`config.mk`:
```
export PLATFORM = asap7
export DESIGN_NAME = z80_bus_arbiter
export DESIGN_NICKNAME = d
export VERILOG_FILES = /design/src/rtl/z80_bus_arbiter.sv
export SDC_FILE = /design/constraint.sdc
export NUM_CORES = 1
export LEC_CHECK = 0
export ABC_AREA = 0
export BUFFER_PORTS_ARGS = -buffer_cell BUFx4_ASAP7_75t_R
export CORE_MARGIN = 1
export CORE_UTILIZATION = 30
export CORNER = TC
export CTS_CLUSTER_DIAMETER = 25
export DETAILED_ROUTE_END_ITERATION = 10
export SYNTH_ARGS = -nofsm -noshare
export SYNTH_HDL_FRONTEND = slang
export SYNTH_SLANG_ARGS = --single-unit
```
`constraint.sdc`:
```
# times in ps, capacitances in fF
create_clock -name clk -period 390 [get_ports clk]
set_input_delay 97.5 -clock clk [delete_from_list [all_inputs] [get_ports clk]]
set_output_delay 97.5 -clock clk [all_outputs]
set_load 0.5 [all_outputs]
```
`src/rtl/z80_bus_arbiter.sv`:
```
// Shares the tv80s memory/IO bus between the CPU and one DMA master over the BUSRQ/BUSAK handshake.
// Define ARB_WATCHDOG_EN to build the MAX_HOLD hold watchdog and its forced release.
module z80_bus_arbiter #(
    parameter int MIN_GAP  = 16,
    parameter int MAX_HOLD = 1024
) (
    input  logic        clk,
    input  logic        reset,
    output logic        busrq_n,
    input  logic        busak_n,
    input  logic        dma_req,
    output logic        dma_gnt,
    output logic        mem_sel,
    output logic        dma_abort,
    output logic        busy,
    output logic [15:0] grant_cnt
);

    typedef enum logic [2:0] {
        S_IDLE    = 3'd0,
        S_REQ     = 3'd1,
        S_GRANT   = 3'd2,
        S_RELEASE = 3'd3,
        S_GAP     = 3'd4
    } state_t;

    localparam logic [7:0] LP_MIN_GAP = 8'(MIN_GAP);

    state_t      r_state;
    state_t      w_state_next;
    logic        r_busrq_n;
    logic        w_busrq_n_next;
    logic        r_dma_gnt;
    logic        w_dma_gnt_next;
    logic        r_mem_sel;
    logic        w_mem_sel_next;
    logic        r_busy;
    logic        w_busy_next;
    logic [15:0] r_grant_cnt;
    logic [15:0] w_grant_cnt_next;
    logic [7:0]  r_gap_cnt;
    logic [7:0]  w_gap_cnt_next;
    logic        w_req_ok;
    logic        w_grant_end;

`ifdef ARB_WATCHDOG_EN
    localparam logic [15:0] LP_HOLD_LAST = 16'(MAX_HOLD - 1);

    logic [15:0] r_hold_cnt;
    logic [15:0] w_hold_cnt_next;
    logic        r_dma_abort;
    logic        w_dma_abort_next;
    // Set by a forced release; cleared once dma_req has been seen low in IDLE.
    logic        r_need_low;
    logic        w_need_low_next;

    assign w_req_ok = dma_req & ~r_need_low;
`else
    logic w_unused_max_hold;

    assign w_req_ok          = dma_req;
    assign w_unused_max_hold = (MAX_HOLD == 0);
`endif

    // NOTE: every output is a register loaded from its next-state value, so
    // the comb block decides both the transition and what the bus sees after it.
    always_comb begin
        w_state_next     = r_state;
        w_busrq_n_next   = r_busrq_n;
        w_dma_gnt_next   = r_dma_gnt;
        w_mem_sel_next   = r_mem_sel;
        w_grant_cnt_next = r_grant_cnt;
        w_gap_cnt_next   = r_gap_cnt;
        w_grant_end      = 1'b0;
`ifdef ARB_WATCHDOG_EN
        w_hold_cnt_next  = r_hold_cnt;
        w_dma_abort_next = 1'b0;
        w_need_low_next  = r_need_low;
`endif

        unique case (r_state)
            S_IDLE: begin
`ifdef ARB_WATCHDOG_EN
                if (!dma_req) begin
                    w_need_low_next = 1'b0;
                end
`endif
                if (w_req_ok) begin
                    w_state_next   = S_REQ;
                    w_busrq_n_next = 1'b0;
                end
            end

            S_REQ: begin
                if (!dma_req) begin
                    w_state_next   = S_RELEASE;
                    w_busrq_n_next = 1'b1;
                end else if (!busak_n) begin
                    w_state_next   = S_GRANT;
                    w_dma_gnt_next = 1'b1;
                    w_mem_sel_next = 1'b1;
`ifdef ARB_WATCHDOG_EN
                    w_hold_cnt_next = 16'd0;
`endif
                end
            end

            S_GRANT: begin
`ifdef ARB_WATCHDOG_EN
                w_hold_cnt_next = r_hold_cnt + 16'd1;
                if (!dma_req) begin
                    w_grant_end = 1'b1;
                end else if (r_hold_cnt == LP_HOLD_LAST) begin
                    w_grant_end      = 1'b1;
                    w_dma_abort_next = 1'b1;
                    w_need_low_next  = 1'b1;
                end
`else
                w_grant_end = ~dma_req;
`endif
                if (w_grant_end) begin
                    w_state_next     = S_RELEASE;
                    w_busrq_n_next   = 1'b1;
                    w_dma_gnt_next   = 1'b0;
                    w_mem_sel_next   = 1'b0;
                    w_grant_cnt_next = r_grant_cnt + 16'd1;
                end
            end

            S_RELEASE: begin
                w_busrq_n_next = 1'b1;
                // The CPU owns the bus again only once it drops its acknowledge.
                if (busak_n) begin
                    if (LP_MIN_GAP == 8'd0) begin
                        w_state_next = S_IDLE;
                    end else begin
                        w_state_next   = S_GAP;
                        w_gap_cnt_next = LP_MIN_GAP;
                    end
                end
            end

            S_GAP: begin
                w_gap_cnt_next = r_gap_cnt - 8'd1;
                if (r_gap_cnt <= 8'd1) begin
                    w_state_next   = S_IDLE;
                    w_gap_cnt_next = 8'd0;
                end
            end

            default: begin
                w_state_next   = S_IDLE;
                w_busrq_n_next = 1'b1;
                w_dma_gnt_next = 1'b0;
                w_mem_sel_next = 1'b0;
            end
        endcase

        w_busy_next = (w_state_next != S_IDLE);
    end

    always_ff @(posedge clk) begin
        if (reset) begin
            r_state     <= S_IDLE;
            r_busrq_n   <= 1'b1;
            r_dma_gnt   <= 1'b0;
            r_mem_sel   <= 1'b0;
            r_busy      <= 1'b0;
            r_grant_cnt <= 16'd0;
            r_gap_cnt   <= 8'd0;
`ifdef ARB_WATCHDOG_EN
            r_hold_cnt  <= 16'd0;
            r_dma_abort <= 1'b0;
            r_need_low  <= 1'b0;
`endif
        end else begin
            r_state     <= w_state_next;
            r_busrq_n   <= w_busrq_n_next;
            r_dma_gnt   <= w_dma_gnt_next;
            r_mem_sel   <= w_mem_sel_next;
            r_busy      <= w_busy_next;
            r_grant_cnt <= w_grant_cnt_next;
            r_gap_cnt   <= w_gap_cnt_next;
`ifdef ARB_WATCHDOG_EN
            r_hold_cnt  <= w_hold_cnt_next;
            r_dma_abort <= w_dma_abort_next;
            r_need_low  <= w_need_low_next;
`endif
        end
    end

    assign busrq_n   = r_busrq_n;
    assign dma_gnt   = r_dma_gnt;
    assign mem_sel   = r_mem_sel;
    assign busy      = r_busy;
    assign grant_cnt = r_grant_cnt;
`ifdef ARB_WATCHDOG_EN
    assign dma_abort = r_dma_abort;
`else
    assign dma_abort = 1'b0;
`endif

endmodule

```
* Word-level counts from Yosys, hierarchy flattened *
Cells that the tools add are included.
W data, S select, Z words.

storage, ports and cells
  flip-flop bits (word level) = 30
  latch bits = 0
  bits in writable memories = 0
  ROM bits = 0
  logic and storage cells = 48
  memories = 0

operators by class
  $add $sub $neg = 2
  multiply operators = 0
  div/mod/pow operators = 0
  magnitude comparators = 1
  equal/unequal tests = 10
  shift-type cells = 0
  mux-type cells = 17
  bitwise gates (word level) = 3
  reduce and logical (&&, ||, !) cells = 9

operators by type and width
  cell                     count
  $mux W3                  6
  $add A16 B1 Y16 const B  1
  $mux W8                  2
  $pmux W8 S2              1
  $pmux W3 S5              1
  $ne A2 B2 Y1 const B     6
  $le A8 B1 Y1 const B     1
  $sub A8 B1 Y8 const B    1
  $eq A3 B2 Y1 const B     2
  $pmux W1 S3              2
  $mux W1                  5
  $reduce_and A2 Y1        2
  $reduce_and A4 Y1        1
  $eq A3 B1 Y1 const B     1
  $eq A3 B3 Y1 const B     1
  $logic_not A3 Y1         1
  $not A1 Y1               3
  $reduce_and A3 Y1        1
  $reduce_bool A3 Y1       1
  $reduce_or A3 Y1         1
  $reduce_bool A2 Y1       1
  $reduce_or A2 Y1         1

* Logic depth before layout (Yosys ltp) *
Gate-level depths: netlist of run 1.

  word-level depth = 4
  gate-level depth with buffers = 8
  gate-level depth less buffers = 5

* Least setup slack after synthesis of run 1 *
No wires, ideal clock.

  path kind = input -> register
  start = input port dma_req
  end = register r_grant_cnt[14] (netlist: grant_cnt[14])
  setup time = 20.2 ps
  arrival time = 286.8 ps
  required time = 369.8 ps
  path slack = 83.0 ps
  cell stages on the path = 6
  path buffers = 2
  path through = OR5x1 BUFx6f OR4x2 BUFx6f OAI21x1 AND3x2

on the way
  word-level cells in the longest chain between the ends = 2

ends and longest elaborated chain
  item                                line  RTL
  start: declaration                  11    input logic dma_req,
  $not A1 Y1 (no source line)         --
  $reduce_and A2 Y1 (no source line)  --
  end signal: assignment              182   r_grant_cnt <= w_grant_cnt_next;
  end: declaration                    39    logic [15:0] r_grant_cnt;

No other way between the ends.
A chain may end at the register's enable or synchronous reset.

* Final worst setup path of run 1 *
  start = register r_state[0]
  end = register r_grant_cnt[9] (netlist: grant_cnt[9])

on the way
  word-level cells in the longest chain between the ends = 2

ends and longest elaborated chain
  item                                line  RTL
  start: declaration                  29    state_t r_state;
  start signal: assignment            177   r_state <= w_state_next;
  $eq A3 B2 Y1                        81    unique case (r_state)
  $reduce_and A2 Y1 (no source line)  --

No other way between the ends.

==> flow_metrics.env, run 1 <==
export IMPL_hp_start="r_gap_cnt[7]"
export IMPL_fp_coreArea_um2=71.9
export IMPL_start_util_pct=31.3
export IMPL_power_switching_mw=0.0465
export IMPL_layout_common_cells="32 x INVx1, 30 x DFFHQNx1, 23 x BUFx4, 17 x AND3x1, 13 x AO21x1"
export IMPL_hold_end="r_gap_cnt[7]"
export IMPL_port_buffers=23
export IMPL_place_area_um2=25.9
export IMPL_yosysWarningCount=1
export IMPL_max_slew_worst_pin_slew_ps=96.9
export IMPL_hold_class="reg2reg"
export IMPL_holdPathStages=1
export IMPL_worstPathCellList="INVx4, OR5x1, OR4x2, XNOR2x2, AND2x2"
export IMPL_cts_max_level=2
export IMPL_drt_iter0_drc=34
export IMPL_timing_final_setup_violations=0
export IMPL_hold_viol=0
export IMPL_report_final_slew_viol_count=0
export IMPL_fmax_mhz=3260
export IMPL_die_area_um2=114
export IMPL_pwr_share_seq_pct=47.8
export IMPL_synth_seq_area_share_pct=38.9
export IMPL_clock_root_buffer="BUFx2"
export IMPL_slew_headroom_pct=69.7
export IMPL_power_total_mw=0.206
export IMPL_rr_startpoint="r_state[0]"
export IMPL_rows=31
export IMPL_clk_path_buf_depth=2
export IMPL_reg2reg_to="grant_cnt[9]"
export IMPL_track_usage_pct=3.93
export IMPL_boundaryPins=25
export IMPL_fin_cells=270
export IMPL_intPower_mw=0.159
export IMPL_start_kind="flip-flop"
export IMPL_via_count=1587
export IMPL_ys_ff_latch=30
export IMPL_critical_path_class="reg2reg"
export IMPL_maxCapViolations=0
export IMPL_worstPathRequired_ps=431
export IMPL_cts_sinks=30
export IMPL_post_drt_wl_per_cell_um=1.31
export IMPL_dp_slack_ps=58.3
export IMPL_pwr_share_comb_pct=9.8
export IMPL_diodes=0
export IMPL_synthTopCellsByArea="DFFHQNx1 39%, AND3x1 6.6%, INVx1 6.2%"
export IMPL_min_period_ps=307
export IMPL_cts_made_buffers=5
export IMPL_timing_final_crit_share_pct=78.7
export IMPL_slowest_stage="DFFHQNx1"
export IMPL_postRouteAntennaNets=0
export IMPL_netSwitchingFraction_pct=22.6
export IMPL_grt_max_degree=23
export IMPL_whs_ps=54.3
export IMPL_dp_cells=262
export IMPL_die_width_um=10.7
export IMPL_rsz0062_at_grt="false"
export IMPL_cts_hold_buf=0
export IMPL_grt_pass1_wl_um=580
export IMPL_nets=211
export IMPL_insertion_delay_ps=51
export IMPL_wl_um=355
export IMPL_postLayoutCoreUtil_pct=37.6
export IMPL_syn2layout_area_growth_pct=20.0
export IMPL_drcViolationCount=0
export IMPL_hpwl_um=257
export IMPL_die_h_um=10.7
export IMPL_fin_setup_tns_ps=0
export IMPL_peakVddDrop_mv=1.97
export IMPL_clkTransAtPathRegs_ps=31
export IMPL_stdcell_area_um2=27.0
export IMPL_crit_arrival_ps=348
export IMPL_final_common_cell="INVx1"
export IMPL_drive_gt1_share_pct=30.3
export IMPL_syn_area_um2=22.5
export IMPL_worst_r2r_setup_slack_ps=83
export IMPL_finalWeightedCongestion=0.515
export IMPL_status="finished, final reports clean"
export IMPL_cpPeakStageDelay_ps=96
export IMPL_finClkSkew_ps=4.73
export IMPL_cts_resized=0
export IMPL_power_leakage_nw=26.7
export IMPL_fin_ws_ps=83.0
export IMPL_yosysTopAreaCell="DFFHQNx1"
export IMPL_synth_top_area_share_pct=38.9
export IMPL_drtPass1Iterations=2
export IMPL_synthCells=185
export IMPL_end_kind="flip-flop"
export IMPL_syn_avg_cell_area_um2=0.122
export IMPL_power_clock_fraction_pct=42.4
export IMPL_post_cts_repair_setup_buffers=0
export IMPL_grt_pass1_vias=1414
export IMPL_syn_nets=189
export IMPL_yosysUniqueCellTypes=31
export IMPL_r2r_cells=5
export IMPL_p_per_area_nw_per_um2=7610
export IMPL_worstPathMaxFanout=14
export IMPL_cts_tree="done"
export IMPL_overflow=0
export IMPL_routed_via_density=5.88
-- power groups by stage --
stage	sequential (mW)	combinational (mW)	clock, mW
after floorplan	0.0999	0.0196	0
after global placement	0.102	0.0201	0
after detailed placement	0.102	0.0202	0
after CTS	0.0984	0.0203	0.0884
after global routing	0.0986	0.0212	0.0918
final	0.0984	0.0201	0.0871
-- sequential cells by signal (all words and copies together), names as in the netlist --
register	cells
busrq_n	1
grant_cnt	16
busy	1
mem_sel	1
r_state	3
r_gap_cnt	8
-- layer usage --
| metal | vias up | part of all wire [%] | wire length [µm] | GRT usage (%) |
|---|---|---|---|---|
| M5 | 0 | 3.4 | 12 | 1.39 |
| M3 | 77 | 47 | 166 | 6.80 |
| M2 | 829 | 42 | 148 | 9.27 |
| M1 | 660 | - | - | - |
| M4 | 21 | 7.9 | 28 | 1.95 |
| M7 | - | 0 | 0 | 0 |
| M6 | 0 | 0 | 0 | 0 |
-- cells by family after synthesis --
logic type | count (synthesis) | synth area share [%]
other cells | 1 | 0.194
buf+inv | 43 | 10.8
fa+ha+maj | 1 | 0.583
compound gates | 43 | 21.2
xor+xnor | 3 | 2.14
simple gates | 64 | 26.2
flops | 30 | 38.9
-- synth_stat cells --
| master | count |
|---|---|
| OR2x2 | 3 |
| BUFx6f | 3 |
| AND3x2 | 1 |
| NAND2x1 | 11 |
| DFFHQNx1 | 30 |
| AOI211x1 | 3 |
| INVx1 | 32 |
| INVx4 | 1 |
| MAJx2 | 1 |
| NOR2x1 | 4 |
| OA21x2 | 7 |
| OR4x2 | 1 |
| AOI22x1 | 1 |
| AO221x1 | 1 |
| AO21x1 | 13 |
| TIELOx1 | 1 |
| AND2x2 | 7 |
| AND5x1 | 1 |
| OR5x1 | 2 |
| OAI21x1 | 10 |
| AND3x1 | 17 |
| BUFx2 | 7 |
| OA211x2 | 5 |
| NAND3x1 | 1 |
| AOI21x1 | 2 |
| AO32x1 | 1 |
| OR4x1 | 3 |
| OR2x4 | 1 |
| OR3x1 | 10 |
| AND4x1 | 2 |
| XNOR2x2 | 3 |
-- worst max path at each step --
| stage | slack, ps | start | cells past startpoint | endpoint |
|---|---|---|---|---|
| detailed placement | 58 | dma_req | 5 | grant_cnt[9] |
| global placement | 60 | dma_req | 5 | grant_cnt[9] |
| global route | 76 | r_state[0] | 5 | grant_cnt[9] |
| CTS | 84 | r_state[0] | 5 | grant_cnt[9] |
| floorplan | 83 | dma_req | 6 | grant_cnt[14] |
| finish | 83 | r_state[0] | 5 | grant_cnt[9] |
-- critical path: cells and delay by family, from the launching register on --
| family | cells | cell delay (ps) |
|---|---|---|
| DFF | 1 | 96 |
| xor gates and xnor gates | 1 | 39 |
| and+or+nand+nor | 3 | 142 |
| buffers and inverters | 1 | 17 |
-- final cells by class --
type,count,area (µm²)
flip-flops and latches,30,8.75
fillers,358,44.8
inverters,33,1.49
tie cells,1,0.0437
clock buffers,8,1.12
repair buffers,25,2.52
well taps,62,1.81
multi-input cells,111,11.3
(Power assumes the default switching activity.)
==> run 2: changes to the inputs <==
==> constraint.sdc (replaced) <==
# times in ps, capacitances in fF
create_clock -name clk -period 280 [get_ports clk]
set_input_delay 70 -clock clk [delete_from_list [all_inputs] [get_ports clk]]
set_output_delay 70 -clock clk [all_outputs]
set_load 0.5 [all_outputs]
==> run 2 against run 1 <==
Final cell count grew 4.4%. Clock skew shrank 0.93 ps. Sequential share of layout area shrank 0.78 points. Count of clock-buffer cells in the layout shrank 2. Via count grew 1.4%. Fmax grew 13%. Die area is the same. Worst setup slack lost 74 ps. Register-to-register slack lost 74 ps. Non-clock buffer count grew 13. Wire length grew 9.3%.
==> flow_metrics.env, run 2 (synthesis results as in run 1) <==
export IMPL_clk_path_buf_depth=2
export IMPL_largest_reg_flops=16
export IMPL_routed_via_density=5.71
export IMPL_grt_use_m4_pct=1.80
export IMPL_post_drt_wl_per_cell_um=1.38
export IMPL_fp_coreArea_um2=71.9
export IMPL_power_leakage_nw=28.3
export IMPL_die_h_um=10.7
export IMPL_insertion_delay_ps=50
export IMPL_end_kind="flip-flop"
export IMPL_drive_gt1_share_pct=34.1
export IMPL_cts_sinks=30
export IMPL_cts_made_buffers=5
export IMPL_worstSetupStartpoint="r_state[0]"
export IMPL_slowest_stage="DFFHQNx1"
export IMPL_m3_usage_pct=7.66
export IMPL_rows=31
export IMPL_m2_usage_pct=9.17
export IMPL_diodes=0
export IMPL_overflow=0
export IMPL_clkTransAtPathRegs_ps=29
export IMPL_status="finished, final reports clean"
export IMPL_final_common_cell="INVx1"
export IMPL_fin_setup_tns_ps=0
export IMPL_drcViolationCount=0
export IMPL_report_final_slew_viol_count=0
export IMPL_boundaryPins=25
export IMPL_nets=225
export IMPL_hpwl_um=274
export IMPL_layout_common_cells="31 x INVx1, 30 x DFFHQNx1, 23 x BUFx4, 17 x AND3x1, 14 x BUFx3"
export IMPL_drt_iter0_drc=67
export IMPL_stdcell_area_um2=27.7
export IMPL_slew_headroom_pct=81.9
export IMPL_r2r_cells=5
export IMPL_grt_max_degree=23
export IMPL_rr_startpoint="r_state[0]"
export IMPL_hold_viol=0
export IMPL_via_count=1609
export IMPL_nFillCells=362
export IMPL_crit_arrival_ps=310
export IMPL_cts_tree="done"
export IMPL_worstPathRequired_ps=319
export IMPL_cpPeakStageDelay_ps=68
export IMPL_port_buffers=23
export IMPL_grt_pass1_wl_um=615
export IMPL_maxCapViolations=0
export IMPL_worstPathMaxFanout=7
export IMPL_wl_um=388
export IMPL_grt_pass1_vias=1481
export IMPL_worstPathCellList="INVx4, OR5x1, OR4x2, XNOR2x2, AND2x2"
export IMPL_start_util_pct=31.3
export IMPL_hold_class="in2reg"
export IMPL_postRouteAntennaNets=0
export IMPL_multi_input_area_um2=11.4
export IMPL_grt_busiest_layer="M2"
export IMPL_start_kind="flip-flop"
export IMPL_worst_r2r_setup_slack_ps=9
export IMPL_seq_area_um2=8.75
export IMPL_finClkSkew_ps=3.80
export IMPL_syn2layout_area_growth_pct=23.0
export IMPL_clock_root_buffer="BUFx2"
export IMPL_timing_final_setup_violations=0
export IMPL_timing_final_crit_share_pct=96.8
export IMPL_fmax_mhz=3690
export IMPL_reg2reg_to="grant_cnt[9]"
export IMPL_critical_path_class="reg2reg"
export IMPL_cp_endpoint="grant_cnt[9]"
export IMPL_finalWeightedCongestion=0.505
export IMPL_min_period_ps=271
export IMPL_track_usage_pct=4.24
export IMPL_rsz0062_at_grt="false"
export IMPL_postLayoutCoreUtil_pct=38.5
export IMPL_place_area_um2=27.1
export IMPL_die_area_um2=114
export IMPL_die_width_um=10.7
export IMPL_drtPass1Iterations=3
export IMPL_max_slew_worst_pin_slew_ps=57.9
export IMPL_cts_max_level=2
export IMPL_cts_hold_buf=0
export IMPL_peakVddDrop_mv=1.72
export IMPL_p_per_area_nw_per_um2=8520
[run 2: repair_timing]
item / in CTS / in global routing
setup buffers: 0 / 0
gates resized for setup: 0 / 0
setup endpoints to repair: 0 / 2
[run 2: area by class of cell]
type	count	area share, %
Multi-Input combinational cell	112	41.1
Sequential cell	30	31.6
Timing Repair Buffer	38	13.4
Tap cell	62	6.53
Inverter	33	5.42
Clock buffer	6	1.74
Tie cell	1	0.158
[run 2: layer usage]
layer,wire [µm],up-vias
M7,0,-
M6,0,0
M5,18,0
M4,25,18
M3,168,56
M2,175,846
M1,-,689
[run 2: report_power, final]
part           switching [mW]  internal (mW)  leakage, nW
logic                  0.0166         0.0186         21.2
registers             0.00246          0.131         6.60
clock network          0.0422         0.0248        0.477
[run 2: worst min-delay path by stage]
stage,depth (start not counted),from,end,slack [ps]
final,2,reset,r_state[2],37
after detailed placement,1,r_gap_cnt[7],r_gap_cnt[7],54
after CTS,2,reset,r_state[2],35
after floorplan,1,r_gap_cnt[7],r_gap_cnt[7],52
after global placement,1,r_gap_cnt[7],r_gap_cnt[7],54
after global routing,2,reset,r_state[2],33
[run 2: critical path, delay by kind of cell (launching register included)]
family / cells / cell delay, ps
flip-flops: 1 / 68
XOR/XNOR: 1 / 35
buffers and inverters: 1 / 10
AND/OR/NAND/NOR: 3 / 145
[run 2: metrics by stage]
stage | instances | power, mW | worst slack (ps) | hold slack (ps)
global route | 282 | 0.243 | 0.993 | 33.0
floorplan | 185 | 0.166 | -18.9 | 52.0
global placement | 275 | 0.175 | -21.6 | 54.1
finish | 282 | 0.236 | 8.99 | 36.9
detailed placement | 275 | 0.175 | -23.6 | 53.5
CTS | 281 | 0.237 | 1.22 | 35.1
